This run uses the ASAP7 PDK with modified .lib files. The gates' delay, capacitance and power values were changed, so the results differ from those of the original ASAP7. The other PDK files (.lef, .gds, wire RC) are unchanged.

[config.mk]
export PLATFORM = asap7
export DESIGN_NAME = if_stage_flat
export DESIGN_NICKNAME = d
export VERILOG_FILES = /design/src/rtl/if_stage_if.sv /design/src/rtl/if_stage.sv /design/src/flat_wrapper.sv
export SDC_FILE = /design/constraint.sdc
export NUM_CORES = 1
export LEC_CHECK = 0
export BC_NLDM_LIB_FILES = /design/modified/asap7sc7p5t_AO_RVT_FF_nldm_211120.lib /design/modified/asap7sc7p5t_INVBUF_RVT_FF_nldm_220122.lib /design/modified/asap7sc7p5t_OA_RVT_FF_nldm_211120.lib /design/modified/asap7sc7p5t_SIMPLE_RVT_FF_nldm_211120.lib /design/modified/asap7sc7p5t_SEQ_RVT_FF_nldm_220123.lib
export BUFFER_PORTS_ARGS = -buffer_cell BUFx2_ASAP7_75t_R
export CAP_MARGIN = 20
export CORE_UTILIZATION = 50
export CORNER = BC
export CTS_CLUSTER_DIAMETER = 30
export DETAILED_ROUTE_END_ITERATION = 10
export GPL_ROUTABILITY_DRIVEN = 0
export PLACE_DENSITY = 0.74
export SLEW_MARGIN = 20
export SYNTH_ARGS = -nofsm -noshare
export SYNTH_HDL_FRONTEND = slang
export SYNTH_SLANG_ARGS = --single-unit
[constraint.sdc]
# times in ps, capacitances in fF
create_clock -name clk -period 480 [get_ports clk]
set_input_delay 24 -clock clk [delete_from_list [all_inputs] [get_ports clk]]
set_output_delay 24 -clock clk [all_outputs]
set_load 0.5 [all_outputs]
[src/rtl/if_stage_if.sv]
// Instruction-memory request/response bundle between the fetch stage and
// the instruction memory. The fetch stage is the master (drives req/addr),
// the memory is the slave (drives ack/rdata).
interface if_stage_if;
  logic        req;
  logic [31:0] addr;
  logic        ack;
  logic [31:0] rdata;

  modport master (
    output req,
    output addr,
    input  ack,
    input  rdata
  );

  modport slave (
    input  req,
    input  addr,
    output ack,
    output rdata
  );
endinterface

[src/rtl/if_stage.sv]
// Instruction fetch stage.
// Issues word-aligned fetches on the imem bus, presents one instruction per
// cycle downstream, holds on stall (with a one-entry skid buffer for a word
// that lands during a stall) and restarts fetch on redirect. A request that
// is still in flight when a redirect arrives is completed and its data
// dropped (DISCARD state) so the bus handshake is never broken.
// Optional macro IF_STAGE_PERF_CNT_EN adds delivered-instruction and
// stall-cycle counters; without it the perf outputs read zero.
module if_stage #(
  parameter logic [31:0] RESET_PC = 32'h0000_0000,
  parameter logic [31:0] NOP_INSN = 32'h0000_0013
) (
  input  logic        clk,
  input  logic        reset,
  input  logic        stall,
  input  logic        redirect,
  input  logic [31:0] redirect_pc,
  if_stage_if.master  imem,
  output logic [31:0] if_pc,
  output logic [31:0] if_instruction,
  output logic        if_valid,
  output logic [31:0] perf_fetch_cnt,
  output logic [31:0] perf_stall_cnt
);

  typedef enum logic [1:0] {
    IDLE    = 2'd0,
    FETCH   = 2'd1,
    DISCARD = 2'd2
  } state_t;

  state_t      state_r;
  logic [31:0] pc_r;          // current fetch address, also drives imem.addr
  logic [31:0] target_r;      // pending redirect target while discarding
  logic        outstanding_r; // request was raised and not yet acked
  logic        skid_valid_r;
  logic [31:0] skid_pc_r;
  logic [31:0] skid_insn_r;
  logic [31:0] if_pc_r;
  logic [31:0] if_insn_r;
  logic        if_valid_r;

  logic        req_s;
  logic        xfer_s;
  logic        fetch_xfer_s;
  logic [31:0] redirect_aligned_s;

  // Request generation: an in-flight request is always held until acked;
  // a new one starts only when nothing downstream is blocking.
  always_comb begin
    req_s = 1'b0;
    case (state_r)
      IDLE:    req_s = 1'b0;
      FETCH:   req_s = outstanding_r | (~stall & ~skid_valid_r);
      DISCARD: req_s = outstanding_r;
      default: req_s = 1'b0;
    endcase
  end

  assign xfer_s             = req_s & imem.ack;
  assign fetch_xfer_s       = xfer_s & (state_r == FETCH);
  assign redirect_aligned_s = redirect_pc & 32'hFFFF_FFFC;

  assign imem.req  = req_s;
  assign imem.addr = pc_r;

  // Fetch FSM: tracks the fetch address, outstanding request and redirect target.
  always_ff @(posedge clk or posedge reset) begin
    if (reset) begin
      state_r       <= IDLE;
      pc_r          <= RESET_PC;
      target_r      <= RESET_PC;
      outstanding_r <= 1'b0;
    end else begin
      case (state_r)
        IDLE: begin
          state_r       <= FETCH;
          outstanding_r <= 1'b0;
        end
        FETCH: begin
          if (redirect) begin
            if (req_s && !imem.ack) begin
              // keep address stable until the in-flight word comes back
              state_r       <= DISCARD;
              target_r      <= redirect_aligned_s;
              outstanding_r <= 1'b1;
            end else begin
              pc_r          <= redirect_aligned_s;
              outstanding_r <= 1'b0;
            end
          end else if (xfer_s) begin
            pc_r          <= pc_r + 32'd4;
            outstanding_r <= 1'b0;
          end else begin
            outstanding_r <= req_s;
          end
        end
        DISCARD: begin
          if (xfer_s) begin
            state_r       <= FETCH;
            outstanding_r <= 1'b0;
            pc_r          <= redirect ? redirect_aligned_s : target_r;
          end else begin
            outstanding_r <= 1'b1;
            if (redirect) begin
              target_r <= redirect_aligned_s;
            end else begin
              target_r <= target_r;
            end
          end
        end
        default: begin
          state_r       <= IDLE;
          outstanding_r <= 1'b0;
        end
      endcase
    end
  end

  // Downstream outputs and skid buffer: redirect flushes, stall holds, else deliver.
  always_ff @(posedge clk or posedge reset) begin
    if (reset) begin
      if_pc_r      <= RESET_PC;
      if_insn_r    <= NOP_INSN;
      if_valid_r   <= 1'b0;
      skid_valid_r <= 1'b0;
      skid_pc_r    <= RESET_PC;
      skid_insn_r  <= NOP_INSN;
    end else if (redirect) begin
      if_valid_r   <= 1'b0;
      if_insn_r    <= NOP_INSN;
      skid_valid_r <= 1'b0;
    end else if (stall) begin
      if (fetch_xfer_s) begin
        skid_valid_r <= 1'b1;
        skid_pc_r    <= pc_r;
        skid_insn_r  <= imem.rdata;
      end else begin
        skid_valid_r <= skid_valid_r;
      end
    end else if (skid_valid_r) begin
      if_pc_r    <= skid_pc_r;
      if_insn_r  <= skid_insn_r;
      if_valid_r <= 1'b1;
      if (fetch_xfer_s) begin
        skid_pc_r   <= pc_r;
        skid_insn_r <= imem.rdata;
      end else begin
        skid_valid_r <= 1'b0;
      end
    end else if (fetch_xfer_s) begin
      if_pc_r    <= pc_r;
      if_insn_r  <= imem.rdata;
      if_valid_r <= 1'b1;
    end else begin
      if_valid_r <= 1'b0;
      if_insn_r  <= NOP_INSN;
    end
  end

  assign if_pc          = if_pc_r;
  assign if_instruction = if_insn_r;
  assign if_valid       = if_valid_r;

`ifdef IF_STAGE_PERF_CNT_EN
  logic [31:0] fetch_cnt_r;
  logic [31:0] stall_cnt_r;

  // Performance counters: consumed instructions and stall cycles, free-running wrap.
  always_ff @(posedge clk or posedge reset) begin
    if (reset) begin
      fetch_cnt_r <= 32'd0;
      stall_cnt_r <= 32'd0;
    end else begin
      if (if_valid_r && !stall) begin
        fetch_cnt_r <= fetch_cnt_r + 32'd1;
      end else begin
        fetch_cnt_r <= fetch_cnt_r;
      end
      if (stall) begin
        stall_cnt_r <= stall_cnt_r + 32'd1;
      end else begin
        stall_cnt_r <= stall_cnt_r;
      end
    end
  end

  assign perf_fetch_cnt = fetch_cnt_r;
  assign perf_stall_cnt = stall_cnt_r;
`else
  assign perf_fetch_cnt = 32'd0;
  assign perf_stall_cnt = 32'd0;
`endif

endmodule

[src/flat_wrapper.sv]
// flat-port wrapper written by rule: the top's interface ports become plain ports
module if_stage_flat 
#(
  parameter logic [31:0] RESET_PC = 32'h0000_0000,
  parameter logic [31:0] NOP_INSN = 32'h0000_0013
)
  (clk, reset, stall, redirect, redirect_pc, if_pc, if_instruction, if_valid, perf_fetch_cnt, perf_stall_cnt, imem_req, imem_addr, imem_ack, imem_rdata);
  if_stage_if imem_i ();
  input  logic clk;
  input  logic reset;
  input  logic stall;
  input  logic redirect;
  input  logic [31:0] redirect_pc;
  output logic [31:0] if_pc;
  output logic [31:0] if_instruction;
  output logic if_valid;
  output logic [31:0] perf_fetch_cnt;
  output logic [31:0] perf_stall_cnt;
  output wire logic [$bits(imem_i.req)-1:0] imem_req;
  output wire logic [$bits(imem_i.addr)-1:0] imem_addr;
  input wire logic [$bits(imem_i.ack)-1:0] imem_ack;
  input wire logic [$bits(imem_i.rdata)-1:0] imem_rdata;
  assign imem_req = imem_i.req;
  assign imem_addr = imem_i.addr;
  assign imem_i.ack = imem_ack;
  assign imem_i.rdata = imem_rdata;
  if_stage #(.RESET_PC(RESET_PC), .NOP_INSN(NOP_INSN)) u_core (.clk(clk), .reset(reset), .stall(stall), .redirect(redirect), .redirect_pc(redirect_pc), .imem(imem_i), .if_pc(if_pc), .if_instruction(if_instruction), .if_valid(if_valid), .perf_fetch_cnt(perf_fetch_cnt), .perf_stall_cnt(perf_stall_cnt));
endmodule
[asap7_excerpts/config.mk]
# From asap7/config.mk (excerpt)
# A value set with ?= is a default, which the design's own settings replace.
export DONT_USE_CELLS          = *x1p*_ASAP7* *xp*_ASAP7*
export DONT_USE_CELLS          += SDF* ICG*
export MIN_ROUTING_LAYER       ?= M2
export MIN_CLK_ROUTING_LAYER   ?= M4
export MAX_ROUTING_LAYER       ?= M7
[asap7_excerpts/tech.lef]
# From asap7/lef/asap7_tech_1x_201209.lef (excerpt)
LAYER M2
  TYPE ROUTING ;
  DIRECTION HORIZONTAL ;
  WIDTH 0.018 ;
  PITCH 0.045 0.036 ;
END M2
LAYER M3
  TYPE ROUTING ;
  DIRECTION VERTICAL ;
  PITCH 0.036 ;
  WIDTH 0.018 ;
END M3
LAYER M4
  TYPE ROUTING ;
  DIRECTION HORIZONTAL ;
  PITCH 0.048 ;
  WIDTH 0.024 ;
END M4
LAYER M5
  TYPE ROUTING ;
  DIRECTION VERTICAL ;
  PITCH 0.048 ;
  WIDTH 0.024 ;
END M5
LAYER M6
  TYPE ROUTING ;
  DIRECTION HORIZONTAL ;
  PITCH 0.064 ;
  WIDTH 0.032 ;
END M6
LAYER M7
  TYPE ROUTING ;
  DIRECTION VERTICAL ;
  PITCH 0.064 ;
  WIDTH 0.032 ;
  TYPE ROUTING ;
  DIRECTION VERTICAL ;
END M7
# From asap7/lef/asap7sc7p5t_28_R_1x_220121a.lef (excerpt)
SITE asap7sc7p5t
  CLASS CORE ;
  SIZE 0.054 BY 0.270 ;
END asap7sc7p5t
[asap7_excerpts/setRC.tcl]
# From asap7/setRC.tcl (excerpt)
# Resistance in kohm and capacitance in fF, per um of wire. Final timing uses extracted values instead.
set_layer_rc -layer M2 -resistance 4.62311E-02 -capacitance 1.84542E-01
set_layer_rc -layer M3 -resistance 3.63251E-02 -capacitance 1.53955E-01
set_layer_rc -layer M4 -resistance 2.03083E-02 -capacitance 1.89434E-01
set_layer_rc -layer M5 -resistance 1.93005E-02 -capacitance 1.71593E-01
set_layer_rc -layer M6 -resistance 1.18619E-02 -capacitance 1.76146E-01
set_layer_rc -layer M7 -resistance 1.25311E-02 -capacitance 1.47030E-01
set_wire_rc -signal -resistance 3.23151E-02 -capacitance 1.73323E-01
set_wire_rc -clock -resistance 5.13971E-02 -capacitance 1.44549E-01
[asap7_excerpts/modified/cells.lib]
/* Modified .lib (not the original ASAP7 values) */
/* An excerpt, not the whole library; the values are the modified ones that the flow read. Cells:
   for some kinds of gate, the type with the most instances after synthesis (run 1). It also covers
   part of the worst setup path after layout (run 1). Delay tables are given for some arcs of that
   path, cut to the rows and columns near its slews and loads. Of an arc's conditions, only those
   that set its delay on the path are kept. The other tables are samples, cut to their first index
   points. Units and nominal conditions, the same in each file, are given once. Other cells,
   attributes and tables are omitted. */
/* /design/modified/asap7sc7p5t_AO_RVT_FF_nldm_211120.lib (modified) */
library (asap7sc7p5t_AO_RVT_FF_nldm_211120) {
  delay_model : table_lookup;
  capacitive_load_unit (1,ff);
  leakage_power_unit : "1pW";
  time_unit : "1ps";
  voltage_unit : "1V";
  input_threshold_pct_fall : 50;
  input_threshold_pct_rise : 50;
  nom_voltage : 0.77;
  output_threshold_pct_fall : 50;
  output_threshold_pct_rise : 50;
  slew_lower_threshold_pct_fall : 10;
  slew_lower_threshold_pct_rise : 10;
  slew_upper_threshold_pct_fall : 90;
  slew_upper_threshold_pct_rise : 90;
  lu_table_template (delay_template_7x7_x1) {
    variable_1 : input_net_transition;
    variable_2 : total_output_net_capacitance;
  }
  cell (AO21x1_ASAP7_75t_R) {
    area : 0.08748;
    leakage_power () {
      value : 36.0866;
    }
    pin (Y) {
      direction : output;
      function : "(A1 * A2) + (B)";
      timing () {
        related_pin : "A1";
        timing_sense : positive_unate;
        timing_type : combinational;
        cell_rise (delay_template_7x7_x1) {
          index_1 ("5, 10");
          index_2 ("0.72, 1.44, 2.88");
          values ( \
            "13.2899, 15.7416, 20.133", \
            "14.2362, 16.6919, 21.0775" \
          );
        }
      }
    }
    pin (A1) {
      direction : input;
      capacitance : 0.620008;
    }
    pin (A2) {
      direction : input;
      capacitance : 0.634173;
    }
    pin (B) {
      direction : input;
      capacitance : 0.634463;
    }
  }
}
/* /design/modified/asap7sc7p5t_INVBUF_RVT_FF_nldm_220122.lib (modified) */
library (asap7sc7p5t_INVBUF_RVT_FF_nldm_211120) {
  lu_table_template (delay_template_7x7_x1) {
    variable_1 : input_net_transition;
    variable_2 : total_output_net_capacitance;
  }
  power_lut_template (power_template_7x7_x1) {
    variable_1 : input_transition_time;
    variable_2 : total_output_net_capacitance;
  }
  cell (BUFx2_ASAP7_75t_R) {
    area : 0.0729;
    leakage_power () {
      value : 76.5412;
    }
    pin (Y) {
      direction : output;
      function : "A";
      timing () {
        related_pin : "A";
        timing_sense : positive_unate;
        timing_type : combinational;
        cell_rise (delay_template_7x7_x1) {
          index_1 ("5, 10");
          index_2 ("1.44, 2.88");
          values ( \
            "9.23976, 10.905", \
            "10.35, 12.011" \
          );
        }
      }
      internal_power () {
        related_pin : "A";
        rise_power (power_template_7x7_x1) {
          index_1 ("5, 10");
          index_2 ("1.44, 2.88, 5.76");
          values ( \
            "0.196017, 0.204962, 0.214457", \
            "0.19015, 0.197939, 0.206977" \
          );
        }
      }
    }
    pin (A) {
      direction : input;
      capacitance : 0.611665;
    }
  }
  cell (BUFx3_ASAP7_75t_R) {
    area : 0.08748;
    pin (Y) {
      direction : output;
      function : "A";
      timing () {
        related_pin : "A";
        timing_sense : positive_unate;
        timing_type : combinational;
        cell_rise (delay_template_7x7_x1) {
          index_1 ("5, 10, 20, 40, 80, 160, 320");
          index_2 ("23.04, 46.08, 92.16");
          values ( \
            "22.8714, 37.5543, 66.8616", \
            "23.944, 38.6246, 67.9333", \
            "25.881, 40.5728, 69.8779", \
            "28.5543, 43.2539, 72.5522", \
            "32.0753, 46.7783, 76.1789", \
            "36.4712, 51.2361, 80.5558", \
            "42.023, 56.6556, 85.9363" \
          );
        }
      }
    }
    pin (A) {
      direction : input;
      capacitance : 0.735124;
    }
  }
  cell (INVx1_ASAP7_75t_R) {
    area : 0.04374;
    leakage_power () {
      value : 20.5482;
    }
    pin (Y) {
      direction : output;
      function : "!A";
      timing () {
        related_pin : "A";
        timing_sense : negative_unate;
        timing_type : combinational;
        cell_fall (delay_template_7x7_x1) {
          index_1 ("40, 80, 160, 320");
          index_2 ("2.88, 5.76, 11.52");
          values ( \
            "16.8249, 24.5249, 36.8162", \
            "21.6189, 32.0642, 47.7315", \
            "27.5966, 41.2593, 62.4946", \
            "34.4244, 53.0849, 81.4978" \
          );
        }
      }
    }
    pin (A) {
      direction : input;
      capacitance : 0.594833;
    }
  }
}
/* /design/modified/asap7sc7p5t_OA_RVT_FF_nldm_211120.lib (modified) */
library (asap7sc7p5t_OA_RVT_FF_nldm_211120) {
  lu_table_template (delay_template_7x7_x1) {
    variable_1 : input_net_transition;
    variable_2 : total_output_net_capacitance;
  }
  cell (OA21x2_ASAP7_75t_R) {
    area : 0.10206;
    leakage_power () {
      value : 92.3465;
    }
    pin (Y) {
      direction : output;
      function : "(A1 * B) + (A2 * B)";
      timing () {
        related_pin : "A2";
        timing_sense : positive_unate;
        timing_type : combinational;
        cell_rise (delay_template_7x7_x1) {
          index_1 ("80, 160");
          index_2 ("1.44, 2.88");
          values ( \
            "23.5107, 25.7295", \
            "28.6637, 31.0789" \
          );
        }
      }
      timing () {
        related_pin : "B";
        timing_sense : positive_unate;
        timing_type : combinational;
        when : "(A1 * A2)";
        cell_fall (delay_template_7x7_x1) {
          index_1 ("40, 80, 160");
          index_2 ("1.44, 2.88");
          values ( \
            "18.2741, 20.1108", \
            "23.6069, 25.5885", \
            "30.9254, 33.1381" \
          );
        }
      }
    }
    pin (A1) {
      direction : input;
      capacitance : 0.748212;
    }
    pin (A2) {
      direction : input;
      capacitance : 0.784673;
    }
    pin (B) {
      direction : input;
      capacitance : 0.769948;
    }
  }
}
/* /design/modified/asap7sc7p5t_SIMPLE_RVT_FF_nldm_211120.lib (modified) */
library (asap7sc7p5t_SIMPLE_RVT_FF_nldm_250407) {
  lu_table_template (delay_template_7x7) {
    variable_1 : input_net_transition;
    variable_2 : total_output_net_capacitance;
  }
  power_lut_template (power_template_7x7) {
    variable_1 : input_transition_time;
    variable_2 : total_output_net_capacitance;
  }
  cell (AND3x1_ASAP7_75t_R) {
    area : 0.08748;
    cell_leakage_power : 33.5308;
    leakage_power () {
      value : 33.5308;
    }
    pin (Y) {
      direction : output;
      function : "(A * B * C)";
      timing () {
        related_pin : "A";
        timing_sense : positive_unate;
        timing_type : combinational;
        cell_rise (delay_template_7x7) {
          index_1 ("5, 10");
          index_2 ("0.72, 1.44, 2.88");
          values ( \
            "11.2241, 13.0483, 16.1632", \
            "12.1189, 13.9329, 17.043" \
          );
        }
      }
    }
    pin (A) {
      direction : input;
      capacitance : 0.829719;
    }
    pin (B) {
      direction : input;
      capacitance : 0.777808;
    }
    pin (C) {
      direction : input;
      capacitance : 0.81968;
    }
  }
  cell (NAND2x1_ASAP7_75t_R) {
    area : 0.08748;
    cell_leakage_power : 43.8137;
    leakage_power () {
      value : 43.8137;
    }
    pin (Y) {
      direction : output;
      function : "(!A) + (!B)";
      internal_power () {
        related_pin : "B";
        rise_power (power_template_7x7) {
          index_1 ("5, 10");
          index_2 ("0.72, 1.44");
          values ( \
            "0.227913, 0.249183", \
            "0.20787, 0.226324" \
          );
        }
      }
    }
    pin (A) {
      direction : input;
      capacitance : 1.04661;
    }
    pin (B) {
      direction : input;
      capacitance : 1.04813;
    }
  }
  cell (NAND2x2_ASAP7_75t_R) {
    area : 0.1458;
    pin (Y) {
      direction : output;
      function : "(!A) + (!B)";
      timing () {
        related_pin : "B";
        timing_sense : negative_unate;
        timing_type : combinational;
        cell_rise (delay_template_7x7) {
          index_1 ("5, 10");
          index_2 ("46.08, 92.16");
          values ( \
            "56.6904, 109.025", \
            "58.1988, 110.526" \
          );
        }
      }
    }
    pin (A) {
      direction : input;
      capacitance : 2.03612;
    }
    pin (B) {
      direction : input;
      capacitance : 2.15511;
    }
  }
  cell (NOR2x1_ASAP7_75t_R) {
    area : 0.08748;
    cell_leakage_power : 23.8539;
    leakage_power () {
      value : 23.8539;
    }
    pin (Y) {
      direction : output;
      function : "(!A * !B)";
      timing () {
        related_pin : "A";
        timing_sense : negative_unate;
        timing_type : combinational;
        cell_rise (delay_template_7x7) {
          index_1 ("5, 10, 20");
          index_2 ("0.72, 1.44, 2.88");
          values ( \
            "7.20765, 9.21438, 13.1393", \
            "8.5023, 10.5731, 14.5176", \
            "10.1702, 12.6392, 17.0222" \
          );
        }
      }
    }
    pin (A) {
      direction : input;
      capacitance : 1.35091;
    }
    pin (B) {
      direction : input;
      capacitance : 1.3692;
    }
  }
  cell (OR3x1_ASAP7_75t_R) {
    area : 0.08748;
    cell_leakage_power : 66.2541;
    leakage_power () {
      value : 66.2541;
    }
    pin (Y) {
      direction : output;
      function : "(A) + (B) + (C)";
      timing () {
        related_pin : "A";
        timing_sense : positive_unate;
        timing_type : combinational;
        cell_rise (delay_template_7x7) {
          index_1 ("5, 10");
          index_2 ("0.72, 1.44, 2.88");
          values ( \
            "8.98698, 10.8595, 14.3692", \
            "10.253, 12.1279, 15.6443" \
          );
        }
      }
    }
    pin (A) {
      direction : input;
      capacitance : 0.549104;
    }
    pin (B) {
      direction : input;
      capacitance : 0.515077;
    }
    pin (C) {
      direction : input;
      capacitance : 0.542865;
    }
  }
  cell (TIEHIx1_ASAP7_75t_R) {
    area : 0.04374;
    cell_leakage_power : 0.743768;
    leakage_power () {
      value : 0.743768;
    }
    pin (H) {
      direction : output;
      function : "1";
    }
  }
  cell (XNOR2x2_ASAP7_75t_R) {
    area : 0.16038;
    cell_leakage_power : 64.8333;
    leakage_power () {
      value : 64.8333;
    }
    pin (Y) {
      direction : output;
      function : "(A * B) + (!A * !B)";
      timing () {
        related_pin : "A";
        timing_sense : non_unate;
        timing_type : combinational;
        cell_rise (delay_template_7x7) {
          index_1 ("5, 10, 20");
          index_2 ("1.44, 2.88, 5.76");
          values ( \
            "23.0162, 25.533, 30.0516", \
            "24.2987, 26.8215, 31.3355", \
            "26.5433, 29.0629, 33.5886" \
          );
        }
      }
    }
    pin (A) {
      direction : input;
      capacitance : 1.17964;
    }
    pin (B) {
      direction : input;
      capacitance : 1.10563;
    }
  }
}
/* /design/modified/asap7sc7p5t_SEQ_RVT_FF_nldm_220123.lib (modified) */
library (asap7sc7p5t_SEQ_RVT_FF_nldm_220123) {
  lu_table_template (delay_template_7x7) {
    variable_1 : input_net_transition;
    variable_2 : total_output_net_capacitance;
  }
  power_lut_template (passive_power_template_7x1) {
    variable_1 : input_transition_time;
  }
  cell (DFFASRHQNx1_ASAP7_75t_R) {
    area : 0.37908;
    leakage_power () {
      value : 110.589;
    }
    pin (QN) {
      direction : output;
      function : "IQN";
      timing () {
        related_pin : "CLK";
        timing_sense : non_unate;
        timing_type : rising_edge;
        cell_rise (delay_template_7x7) {
          index_1 ("5, 10, 20");
          index_2 ("0.72, 1.44, 2.88");
          values ( \
            "27.7079, 30.3569, 34.7291", \
            "28.8443, 31.5007, 35.8751", \
            "30.8751, 33.5319, 37.9058" \
          );
        }
      }
    }
    pin (CLK) {
      direction : input;
      capacitance : 0.432711;
      internal_power () {
        when : "(!D * !RESETN * !SETN * !QN)";
        rise_power (passive_power_template_7x1) {
          index_1 ("5, 10");
          values ( \
            "0.230805, 0.227465" \
          );
        }
      }
    }
    pin (D) {
      direction : input;
      capacitance : 0.536149;
    }
    pin (RESETN) {
      direction : input;
      capacitance : 0.690502;
    }
    pin (SETN) {
      direction : input;
      capacitance : 1.00144;
    }
    ff (IQN,IQNN) {
      clear : "!SETN";
      clocked_on : "CLK";
      next_state : "!D";
      preset : "!RESETN";
    }
  }
}
Results with the modified .lib:
# After elaboration in Yosys (flattened, before gate mapping)
# Cells that the tools add are included.
[word_totals]
ramBits = 0
register_bits = 197
elab_cells = 79
memories = 0
rom_bits = 0
output_inout_bits = 162
latch_bits = 0
[op_classes]
shift = 0
n_bitwise = 7
eq_ne = 10
n_div = 0
mux = 40
order_cmp = 0
add_sub_neg = 1
n_reduce_logical = 11
multipliers = 0
[op_table]
columns = ["op", "n"]
rows = [
  ["$mux W32", 20],
  ["$pmux W32 S2", 2],
  ["$add A32 B3 Y32 const B", 1],
  ["$mux W1", 12],
  ["$reduce_and A4 Y1", 2],
  ["$mux W2", 3],
  ["$ne A2 B2 Y1 const B", 3],
  ["$pmux W2 S3", 1],
  ["$reduce_and A3 Y1", 2],
  ["$reduce_bool A2 Y1", 3],
  ["$ne A2 B1 Y1 const B", 2],
  ["$pmux W1 S2", 2],
  ["$and A1 B1 Y1", 3],
  ["$ne A3 B1 Y1 const B", 1],
  ["$ne A3 B2 Y1 const B", 1],
  ["$ne A3 B3 Y1 const B", 1],
  ["$not A1 Y1", 3],
  ["$eq A2 B1 Y1 const B", 1],
  ["$eq A2 B2 Y1 const B", 1],
  ["$logic_not A2 Y1", 1],
  ["$reduce_and A2 Y1", 1],
  ["$logic_and A1 B1 Y1", 1],
  ["$logic_not A1 Y1", 1],
  ["$or A1 B1 Y1", 1],
]

# Longest topological paths before layout
# Gate-level depths: netlist (run 1).
[depth]
ltp_word = 10
depth_mapped = 9
mapped_depth_nobuf = 6

# Least setup slack after synthesis (run 1)
# No wires, ideal clock.
[synth_path]
kind = "register to register"
start = "register u_core.pc_r[2], in the netlist u_core.imem.addr[2]"
end = "register u_core.pc_r[30], in the netlist u_core.imem.addr[30]"
path_stages_with_launch = 8
n_path_buf = 1
arrival_time_ps = 203.9
t_required_ps = 468.7
path_slack_ps = 264.8
synth_period_minus_slack_ps = 215.2
path_cell_list = "DFFASRHQNx1 OR5x1 OR4x1 BUFx3 OR3x1 OR4x1 OA211x2 OAI21x1"
[synth_between]
elab_chain_len = 4
[synth_rtl]
columns = ["element", "line", "text"]
rows = [
  ["start, declared", "if_stage.sv:33", "logic [31:0] pc_r;"],
  ["start signal, assigned", "if_stage.sv:88", "pc_r <= redirect_aligned_s;"],
  ["start signal, assigned", "if_stage.sv:92", "pc_r <= pc_r + 32'd4;"],
  ["start signal, assigned", "if_stage.sv:102", "pc_r <= redirect ? redirect_aligned_s : target_r;"],
  ["$add A32 B3 Y32", "if_stage.sv:92", ""],
  ["$mux W32", "if_stage.sv:91", "end else if (xfer_s) begin"],
  ["$mux W32", "if_stage.sv:81", "if (redirect) begin"],
  ["$pmux W32 S2", "if_stage.sv:75", "case (state_r)"],
]
# Every way passes these cells. The select of a mux whose other input is x is not followed.
# A chain may end at the register's enable or synchronous reset.

# Final worst setup path (run 1)
[layout_path]
start = "input port redirect"
end = "register u_core.skid_insn_r[29]"
[layout_between]
elab_chain_len = 2
[layout_rtl]
columns = ["element", "line", "text"]
rows = [
  ["start, declared", "flat_wrapper.sv:12", "input logic redirect;"],
  ["$not A1 Y1 (no line)", "--", ""],
  ["$reduce_and A2 Y1 (no line)", "--", ""],
  ["end signal, assigned", "if_stage.sv:137", "skid_insn_r <= imem.rdata;"],
  ["end signal, assigned", "if_stage.sv:147", "skid_insn_r <= imem.rdata;"],
  ["end, declared", "if_stage.sv:38", "logic [31:0] skid_insn_r;"],
]
# Every way passes these cells.

# Cells and area after synthesis (run 1), for the excerpt's cell types
[synth_cell_usage]
columns = ["cell", "n", "area_um2"]
rows = [
  ["DFFASRHQNx1", 197, 74.679],
  ["INVx1", 142, 6.211],
  ["BUFx2", 133, 9.696],
  ["NAND2x1", 112, 9.798],
  ["AO21x1", 94, 8.223],
  ["OA21x2", 81, 8.267],
  ["NOR2x1", 50, 4.374],
  ["OR3x1", 28, 2.449],
  ["AND3x1", 12, 1.050],
  ["XNOR2x2", 2, 0.321],
  ["BUFx3", 2, 0.175],
  ["TIEHIx1", 1, 0.044],
  ["other types (22)", 220, 27.542],
  ["all cells", 1074, 152.828],
]

# Cell delays on the worst setup path of the routed design (run 1)
# With extracted wires. A load is pins plus wire; the timer also models wire resistance, so a delay can differ from the table's value at that load.
[layout_path_start]
kind = "input to register"
port_arrival_ps = 24.0
[layout_path_arcs]
columns = ["cell", "arc", "edge_in_out", "wire_delay_in_ps", "input_slew_ps", "load_cap_fF", "cell_delay_ps", "t_out_ps"]
rows = [
  ["BUFx2", "A -> Y", "rise -> rise", 0.0, 0.1, 0.80, 7.4, 31.4],
  ["BUFx3", "A -> Y", "rise -> rise", 0.1, 4.1, 57.71, 38.6, 70.1],
  ["INVx1", "A -> Y", "rise -> fall", 9.1, 98.0, 10.29, 46.7, 126.0],
  ["OA21x2", "B -> Y", "fall -> fall", 1.7, 68.5, 2.20, 23.0, 150.7],
  ["NAND2x2", "B -> Y", "fall -> rise", 0.2, 8.9, 50.43, 51.6, 202.5],
  ["BUFx3", "A -> Y", "rise -> rise", 15.2, 155.2, 43.72, 38.5, 256.3],
  ["OA21x2", "A2 -> Y", "rise -> rise", 20.4, 94.6, 0.96, 23.7, 300.4],
]
[layout_path_end]
arrival_time_ps = 300.5
t_required_ps = 512.9
path_slack_ps = 212.4

Results with the modified .lib:
==> results of run 1 <==
==> metrics by stage <==
step | util [%] | setup slack (ps)
floorplan | - | 74.6
global placement | 56.8 | 171
detailed placement | 56.9 | 172
CTS | 62.0 | 216
global route | 62.2 | 207
finish | 62.2 | 212
==> critical path, cell delays in order <==
cell     delay, ps
BUFx2            7
BUFx3           39
INVx1           47
OA21x2          23
NAND2x2         52
BUFx3           39
OA21x2          24
==> area by class of cell <==
| class | count | share of cell area [%] |
|---|---|---|
| multi-input combinational | 596 | 33.0 |
| timing repair buffer | 304 | 12.3 |
| inverter | 144 | 3.39 |
| clock inverter | 10 | 0.995 |
| tap | 128 | 1.99 |
| clock buffer | 22 | 2.40 |
| tie | 261 | 6.09 |
| sequential | 197 | 39.8 |
==> where the power goes <==
group          total (mW)  internal, mW  switching (mW)
combinational       0.785         0.386           0.399
clock               0.472         0.240           0.232
sequential          0.827         0.628           0.199
total                2.08          1.25           0.830
==> cells in the mapped netlist <==
cell type / instances / area (sq um)
OR4x1: 14 / 1.43
XOR2x2: 1 / 0.160
INVx2: 2 / 0.117
AOI221x1: 1 / 0.204
AND2x2: 10 / 0.875
NAND3x1: 2 / 0.321
XNOR2x1: 1 / 0.175
AOI21x1: 10 / 1.17
AO21x1: 94 / 8.22
AND3x1: 12 / 1.05
OA211x2: 48 / 5.60
OR2x2: 9 / 0.787
AOI22x1: 4 / 0.583
OA21x2: 81 / 8.27
OAI22x1: 32 / 4.67
TIEHIx1: 1 / 0.0437
AO32x1: 6 / 0.700
OAI21x1: 20 / 2.33
INVx1: 142 / 6.21
NAND2x1: 112 / 9.80
AND4x1: 4 / 0.408
XNOR2x2: 2 / 0.321
DFFASRHQNx1: 197 / 74.7
OR3x1: 28 / 2.45
AO22x1: 5 / 0.656
BUFx3: 2 / 0.175
AOI211x1: 4 / 0.700
NOR2x1: 50 / 4.37
TIELOx1: 1 / 0.0437
AO221x1: 8 / 1.17
NOR3x1: 2 / 0.321
OA22x2: 32 / 4.67
BUFx2: 133 / 9.70
OR5x1: 4 / 0.467
==> routing by layer <==
layer  share of wire [%]  track usage (%)  vias to the layer above  routed length (um)
M4                    12             3.31                      143                 423
M3                    48             20.8                      856                1620
M7                     0                0                        -                   0
M1                     -                -                     4175                   -
M5                   3.1             2.68                        0                 107
M6                     0                0                        0                   0
M2                    37             27.1                     6314                1260
==> how the worst max path moves through the flow <==
stage / to / slack [ps]
after global placement: u_core.imem.addr[5] / 171
after floorplan: u_core.if_instruction[0] / 75
final: u_core.skid_insn_r[29] / 212
after CTS: u_core.imem.addr[5] / 216
after global routing: u_core.imem.addr[5] / 207
after detailed placement: u_core.imem.addr[5] / 172
==> flip-flops by register name (all words and copies together) (netlist names) <==
name / flops
u_core.if_instruction: 32
u_core.imem.addr: 32
u_core.skid_valid_r: 1
u_core.state_r: 2
u_core.if_pc: 32
u_core.target_r: 32
u_core.skid_insn_r: 32
u_core.skid_pc_r: 32
u_core.if_valid: 1
u_core.outstanding_r: 1
==> cells in the final DEF (no fill, tap or decap), types with 6 or more instances in the layout <==
master         n
NOR2x1        50
AOI21x1       10
AND2x2        10
AO32x1         6
OR2x2          9
OAI22x1       32
OA22x2        32
BUFx10        16
TIELOx1       64
AO221x1        8
OR4x1         14
OAI21x1       20
OA21x2        81
BUFx2        287
AO21x1        94
BUFx3         14
TIEHIx1      197
OA211x2       48
AND3x1        12
NAND2x1      111
DFFASRHQNx1  197
OR3x1         28
INVx1        141
==> cell families after synthesis <==
kind of cell              count (synthesis)  synth area share, %
AOI/OAI and AO/OA                       345                 25.5
and+or+nand+nor                         247                 14.6
DFF                                     197                 48.9
xor gates and xnor gates                  4                0.429
other                                     2               0.0572
buffers and inverters                   279                 10.6
==> results.yml, run 1 <==
final_layout:
  design_area_sq_um: 188
  drive_gt1_share_pct: 34.1
  nNetsFinal: 1590
  seq_area_sq_um: 74.7
  antenna_cells: 0
  fillers: 1593
  multi_input_area_sq_um: 61.9
  instances_no_fill: 1662
  area_growth_pct: 22.7
global_routing:
  grt_first_pass_wirelength_um: 5380
  overflow: 0
  grt_use_total_pct: 10.9
  grt_pass1_vias: 10500
  grt_max_degree: 71
worst_setup_path:
  r2r_cells: 6
  setup.worst_path.class: "input pin to flop"
  worst-path-max-fanout: 61
  worstPathArrival_ps: 300
  crit_start: "redirect"
  reg2reg_to: "u_core.skid_insn_r[15]"
  crit_path_end_kind: "flop"
  rrSetupSlack_ps: 226
  rr_startpoint: "u_core.state_r[0]"
  worst_setup_path_start_kind: "input pin"
  worstPathRequired_ps: 513
routing:
  wl_per_cell_um: 2.05
  firstDrtPassIters: 4
  ant_nets: 0
  drc_errors: 0
  drtIter0Drc: 326
  viasPerCell: 6.91
  routed_wirelength_um: 3410
  vias: 11500
clock_network:
  postCtsSetupRepairBufs: 0
  path_clk_slew_ps: 11
  htree_levels: 4
  cts_tree: "built"
  clkSinkCount: 197
  clk_path_buf_depth: 2
  cts.repair.resized: 0
  clock-root-buffer: "BUFx4"
  cts_hold_buf: 121
  clkLatencyLatePin_ps: 48
  cts_made_buffers: 17
die:
  start_util_pct: 50.7
  dieArea_sq_um: 380
  die_height_um: 19.5
  rows: 64
  io_pins: 231
  coreArea_sq_um: 301
  chipWidth_um: 19.5
pwr:
  power_leakage_nw: 59.7
  total_power_mw: 2.08
  ir_drop_v: 0.00411
  p_per_area_mw_per_mm2: 11100
synthesis:
  synthCells: 1074
  avgSynthCellArea_sq_um: 0.142
  yosysWarningCount: 1
  synth_seq_area_share_pct: 48.9
  ys_ff_latch: 197
  ys_types: 34
  netlist_area_sq_um: 153
placed_design:
  portBuffers: 164
  placed_cell_area_sq_um: 172
  post-dp-hpwl_um: 2270
  dp.cells: 1505
min_path:
  min-delay-start: "redirect_pc[28]"
  whs_endpoint: "u_core.target_r[28]"
  hold_class: "input pin to flop"
  min_path_cells: 3
timing:
  tightest_slew_ps: 195
  finalHoldViolCount: 0
  period_minus_slack_ps: 268
  min_period_over_period_pct: 55.7
  clock_skew_ps: 4.61
  slew_headroom_pct: 39.1
  rsz0062_at_grt: "no"
  finalSetupTns_ps: 0
  fmax_mhz: 3740
  maxSlewViolCount: 0
  finalHoldWorstSlack_ps: 2.14
  setup_viol: 0
run_status:
  outcome: "finished, final reports clean"
run:
  max-cap-violations: 0
Note: power is estimated with default switching activity, not from simulation.
==> run 2, diff against run 1 <==
ABC_AREA = 1   (was default)
PLACE_DENSITY = 0.77   (was 0.74)
clock period = 230 ps   (was 480 ps; I/O delays follow)
Results with the modified .lib:
==> run 2 against run 1 <==
  * Flip-flop and latch count unchanged
  * Clock power up 95%
  * Power rose to 2.6 times the previous value
  * Register-to-register slack worse by 220 ps
  * First-iteration DRC count down 12%
  * Critical endpoint is now u_core.imem.addr[25]
  * Largest cell class unchanged
==> results.yml, run 2 <==
clock_network:
  postCtsSetupRepairBufs: 0
  htree_levels: 4
  path_clk_slew_ps: 13
  cts_tree: "built"
  cts_made_buffers: 17
  clk_path_buf_depth: 2
  clock-root-buffer: "BUFx4"
  clkSinkCount: 197
  cts.repair.resized: 0
  clkLatencyLatePin_ps: 49
final_layout:
  area_growth_pct: 26.2
  antenna_cells: 0
  nNetsFinal: 1904
  drive_gt1_share_pct: 35.4
  final_common_cell: "BUFx2"
  layout_common_cells: "414 x BUFx2, 197 x DFFASRHQNx1, 197 x TIEHIx1"
pwr:
  power_leakage_nw: 73.8
  p_per_area_mw_per_mm2: 25800
  ir_drop_v: 0.00885
global_routing:
  grt_first_pass_wirelength_um: 6060
  grt_pass1_vias: 12200
  grt-busiest-layer: "M2"
  grtUsagem2_pct: 26.6
  grt_use_total_pct: 11.3
  overflow: 0
  use_m4_pct: 3.28
  grt_util_m3_pct: 22.7
  grt_max_degree: 74
synthesis:
  yosys-top-cells-area: "DFFASRHQNx1 44%, NAND2x1 9.3%, OAI21x1 7.9%"
  synthTopCellsByCount: "197 x DFFASRHQNx1, 179 x NAND2x1, 174 x INVx1"
  synthCells: 1255
  ys_ff_latch: 197
  synth_seq_area_share_pct: 44.4
  synthArstFlopShare_pct: 100
  synth_ff_type: "DFFASRHQNx1"
  synth-compound-area-share_pct: 23.7
  synth_comb_area_leader: "compound AO/OA/AOI/OAI gates"
  ys_types: 32
  yosysWarningCount: 1
  avgSynthCellArea_sq_um: 0.134
  synth_most_common_cell: "DFFASRHQNx1"
  synth-simple-area-share_pct: 20.2
  synthAdderAreaFrac_pct: 0
  synth_xor_area_share_pct: 0.191
  netlist_area_sq_um: 168
  synth.largest_area_cell: "DFFASRHQNx1"
  synth_top_area_share_pct: 44.4
timing:
  min_period_over_period_pct: 97.8
  finalSetupTns_ps: 0
  setup_viol: 0
  rsz0062_at_grt: "no"
  maxSlewViolCount: 0
  clock_skew_ps: 5.58
  fmax_mhz: 4450
  finalHoldViolCount: 0
  finalHoldWorstSlack_ps: 2.28
  slew_headroom_pct: 41.5
  period_minus_slack_ps: 225
  tightest_slew_ps: 187
worst_setup_path:
  worst_setup_path_start_kind: "flop"
  worstPathArrival_ps: 259
  cp_common_cell: "NAND2x2"
  crit_path_end_kind: "flop"
  worst-path-max-fanout: 33
  crit_path_cell_trace: "INVx2 -> NAND2x2 -> NAND2x2 -> AND3x4 -> OA21x2 -> NAND2x2 -> BUFx6f -> NOR2x1 -> AOI21x1"
  worstPathRequired_ps: 264
  setup.worst_path.class: "flop to flop"
  slowest_stage: "DFFASRHQNx1"
  max_stage_delay_ps: 39
run:
  max-cap-violations: 0
routing:
  firstDrtPassIters: 4
  wl_per_cell_um: 1.91
  vias: 13000
  drtIter0Drc: 288
  drc_errors: 0
  ant_nets: 0
  viasPerCell: 6.56
  routed_wirelength_um: 3780
min_path:
  hold_class: "input pin to flop"
run_status:
  outcome: "finished, final reports clean"
die:
  io_pins: 231
  rows: 67
  start_util_pct: 50.8
  dieArea_sq_um: 414
  chipWidth_um: 20.3
  die_height_um: 20.3
  coreArea_sq_um: 331
placed_design:
  portBuffers: 164
  post-dp-hpwl_um: 2630
## run 2: cell count changes in the layout (fill, tap and decap cells not counted), moves of 28 or more
cell	before	now
AND2x2	10	74
AND3x1	12	67
AO21x1	94	47
BUFx2	287	414
INVx1	141	172
NAND2x1	111	179
OA211x2	48	3
OA22x2	32	1
OAI21x1	20	114
OR3x1	28	0
## run 2: layout make-up
class | instances | area, sq um
clock buffers | 19 | 3.83
clock inverters | 12 | 2.25
fillers | 1648 | 119
inverters | 178 | 7.92
multi-input cells | 730 | 74.2
flip-flops and latches | 197 | 74.7
well taps | 134 | 3.91
tie cells | 261 | 11.4
repair buffers | 450 | 33.9
## run 2: cell families (layout without fill, tap and decap cells)
family | count (synthesis) | count (layout)
AND/OR/NAND/NOR | 383 | 383
buffers and inverters | 326 | 659
XOR/XNOR | 2 | 2
AO/OA/AOI/OAI | 345 | 345
other | 2 | 261
flip-flops | 197 | 197
## run 2: critical path: cells and delay by family, from the launching register on
kind                   cells  cell delay (ps)
buffers and inverters      2               33
flip-flops                 1               39
AND/OR/NAND/NOR            5               77
AO/OA/AOI/OAI              2               34
## run 2: routing by layer
metal	vias to the layer above	routed length [um]	part of all wire (%)
M1	4865	-	-
M2	6958	1310	35
M5	2	133	3.5
M6	2	0	0
M3	993	1850	49
M7	-	4	0.11
M4	174	489	13
## run 2: what timing repair did
action,in CTS,in global routing
endpoints found under the hold margin,159,0
setup endpoints to repair,0,0
hold buffers,250,0
## run 2: through the flow
| stage | cell area (sq um) | power, mW | util, % | worst slack (ps) | instances |
|---|---|---|---|---|---|
| 6_report | 212 | 5.47 | 64.0 | 5.09 | 1981 |
| 5_1_grt | 212 | 5.69 | 64.0 | 1.29 | 1981 |
| 4_1_cts | 212 | 5.46 | 64.0 | 12.7 | 1981 |
| 3_3_place_gp | 188 | 4.28 | 56.7 | 20.7 | 1700 |
| 3_5_place_dp | 188 | 4.33 | 56.7 | 18.3 | 1700 |
| 2_1_floorplan | 179 | 3.91 | - | 25.3 | 1514 |
## run 2: worst paths after layout
| check | start | endpoint | slack, ps | cells past startpoint |
|---|---|---|---|---|
| max in group asynchronous | reset | u_core.imem.addr[30] | 157 | 6 |
| min in group asynchronous | reset | u_core.if_pc[1] | 10 | 5 |
| hold reg to reg | u_core.target_r[4] | u_core.target_r[4] | 29 | 1 |
| setup reg to reg | u_core.state_r[1] | u_core.imem.addr[25] | 5 | 9 |
| setup / recovery | u_core.state_r[1] | u_core.imem.addr[25] | 5 | 9 |
| hold / removal | redirect_pc[4] | u_core.target_r[4] | 2 | 6 |
## run 2: where the power goes
| part | internal, mW | switching [mW] |
|---|---|---|
| clock | 0.439 | 0.481 |
| combinational | 1.14 | 1.63 |
| sequential | 1.33 | 0.455 |
==> run 3, diff against run 2 <==
CORE_ASPECT_RATIO = 0.75   (was default)
CTS_CLUSTER_SIZE = 8   (was default)
Results with the modified .lib:
==> run 3 against run 2 <==
  * Core utilization rose by 0.12 points
  * Clock skew increased by 1.4 ps
  * Combinational power hardly changed
  * Wire length rose by 3.9%
  * Cell area hardly changed
  * Flip-flop and latch count unchanged
  * Worst setup slack improved by 1.6 ps
  * Critical path type unchanged
  * Critical endpoint is now u_core.if_instruction[12]
  * Highest routed layer is now M5
==> results.yml, run 3 (synthesis results as in run 2) <==
timing:
  period_minus_slack_ps: 223
  finalSetupTns_ps: 0
  fmax_mhz: 4480
  clock_skew_ps: 6.98
  min_period_over_period_pct: 97.1
  rsz0062_at_grt: "no"
  setup_viol: 0
  maxSlewViolCount: 0
  slew_headroom_pct: 47.0
  tightest_slew_ps: 170
  finalHoldViolCount: 0
die:
  chipWidth_um: 23.2
  io_pins: 231
  dieArea_sq_um: 414
  coreArea_sq_um: 331
  die_height_um: 17.9
  rows: 58
  start_util_pct: 50.8
worst_setup_path:
  worst_setup_path_start_kind: "flop"
  worstPathRequired_ps: 268
  worst-path-max-fanout: 29
  crit_path_end_kind: "flop"
  rrSetupSlack_ps: 7
  setup.worst_path.class: "flop to flop"
  worstPathArrival_ps: 261
final_layout:
  drive_gt1_share_pct: 35.9
  final_common_cell: "BUFx2"
  layout_common_cells: "429 x BUFx2, 197 x DFFASRHQNx1, 197 x TIEHIx1"
  area_growth_pct: 26.2
  seq_area_sq_um: 74.7
  design_area_sq_um: 212
  multi_input_area_sq_um: 74.2
  nNetsFinal: 1921
  antenna_cells: 0
  fillers: 1706
min_path:
  hold_class: "input pin to flop"
clock_network:
  htree_levels: 4
  cts.repair.resized: 0
  clk_path_buf_depth: 2
  cts_tree: "built"
  clkSinkCount: 197
  clock-root-buffer: "BUFx4"
  cts_made_buffers: 17
  path_clk_slew_ps: 10
  clkLatencyLatePin_ps: 49
pwr:
  total_power_mw: 5.47
  power_leakage_nw: 75.5
  swShare_pct: 46.5
  p_per_area_mw_per_mm2: 25800
  ir_drop_v: 0.00843
  p_switching_mw: 2.55
  pwr-share-seq_pct: 32.7
  internal-power_mw: 2.93
  p_clk_share_pct: 16.6
  p_comb_share_pct: 50.7
routing:
  vias: 13300
  wl_per_cell_um: 1.98
  routed_wirelength_um: 3930
  dr_wl_m3_um: 1780
  wl_m2_um: 1500
  drc_errors: 0
  viasPerCell: 6.70
  ant_nets: 0
  firstDrtPassIters: 4
  wl_m4_um: 496
  drtIter0Drc: 391
placed_design:
  portBuffers: 164
  placed_cell_area_sq_um: 188
  post-dp-hpwl_um: 2730
run:
  max-cap-violations: 0
global_routing:
  grt_first_pass_wirelength_um: 6190
  grt_pass1_vias: 12100
  grt_max_degree: 74
  overflow: 0
  grt_use_total_pct: 11.5
run_status:
  outcome: "finished, final reports clean"
==> run 3: cell count changes in the layout (fill, tap and decap cells not counted) <==
cell	delta
BUFx2	+15
INVx1	+1
BUFx8	+1
INVx3	+4
BUFx6f	+9
BUFx3	-6
CKINVDCx5p33	-5
INVx4	-1
INVx5	-1
==> run 3: layout make-up <==
type                            instances  share of cell area, %
Inverter                              178                   3.73
Clock inverter                         10                  0.371
Multi-Input combinational cell        730                   35.0
Clock buffer                           21                   1.96
Timing Repair Buffer                  467                   16.8
Sequential cell                       197                   35.2
Tap cell                              116                   1.59
Tie cell                              261                   5.38
==> run 3: power by group through the flow <==
stage / combinational (mW) / clock (mW) / sequential [mW]
global route: 2.92 / 0.950 / 1.82
CTS: 2.74 / 0.913 / 1.79
detailed placement: 2.54 / 0 / 1.80
global placement: 2.52 / 0 / 1.79
finish: 2.77 / 0.908 / 1.79
floorplan: 2.24 / 0 / 1.66
==> run 3: metrics by stage <==
step           setup slack [ps]  cells  utilization (%)  hold slack [ps]
2_1_floorplan              25.3   1514                -             14.5
3_3_place_gp               16.4   1681             56.7             21.9
3_5_place_dp               12.3   1681             56.7             22.1
4_1_cts                    8.27   1969             63.9           0.0336
5_1_grt                    4.26   1980             64.2           0.0328
6_report                   6.73   1980             64.2             2.64
==> run 3: layer usage <==
layer	part of all wire (%)	vias to the layer above	GRT usage, %
M2	38	7150	29.5
M5	3.7	0	2.76
M7	0	-	0
M4	13	174	3.65
M1	-	4899	-
M3	45	1036	21.2
M6	0	0	0
==> run 3: path summary, 6_finish.rpt <==
| kind | cells past startpoint | to | startpoint |
|---|---|---|---|
| setup / recovery | 10 | u_core.if_instruction[12] | u_core.state_r[0] |
| hold / removal | 6 | u_core.target_r[13] | redirect_pc[13] |
| setup reg to reg | 10 | u_core.if_instruction[12] | u_core.state_r[0] |
| hold reg to reg | 1 | u_core.target_r[13] | u_core.target_r[13] |
| max in group asynchronous | 6 | u_core.target_r[26] | reset |
| min in group asynchronous | 6 | u_core.skid_insn_r[28] | reset |
==> run 3: timing repair <==
item	4_1_cts	5_1_grt
hold endpoints to repair	140	10
setup buffers	0	3
hold buffers	257	8
endpoints found under the setup margin	0	6
==> run 3: worst max-delay path: stages, from the launching register on <==
cell         delay [ps]
DFFASRHQNx1          39
INVx2                14
NAND2x1              13
NAND2x2              15
AND3x4               22
AND3x1               16
BUFx3                31
AOI22x1              13
BUFx2                14
OAI22x1               6
BUFx2                12
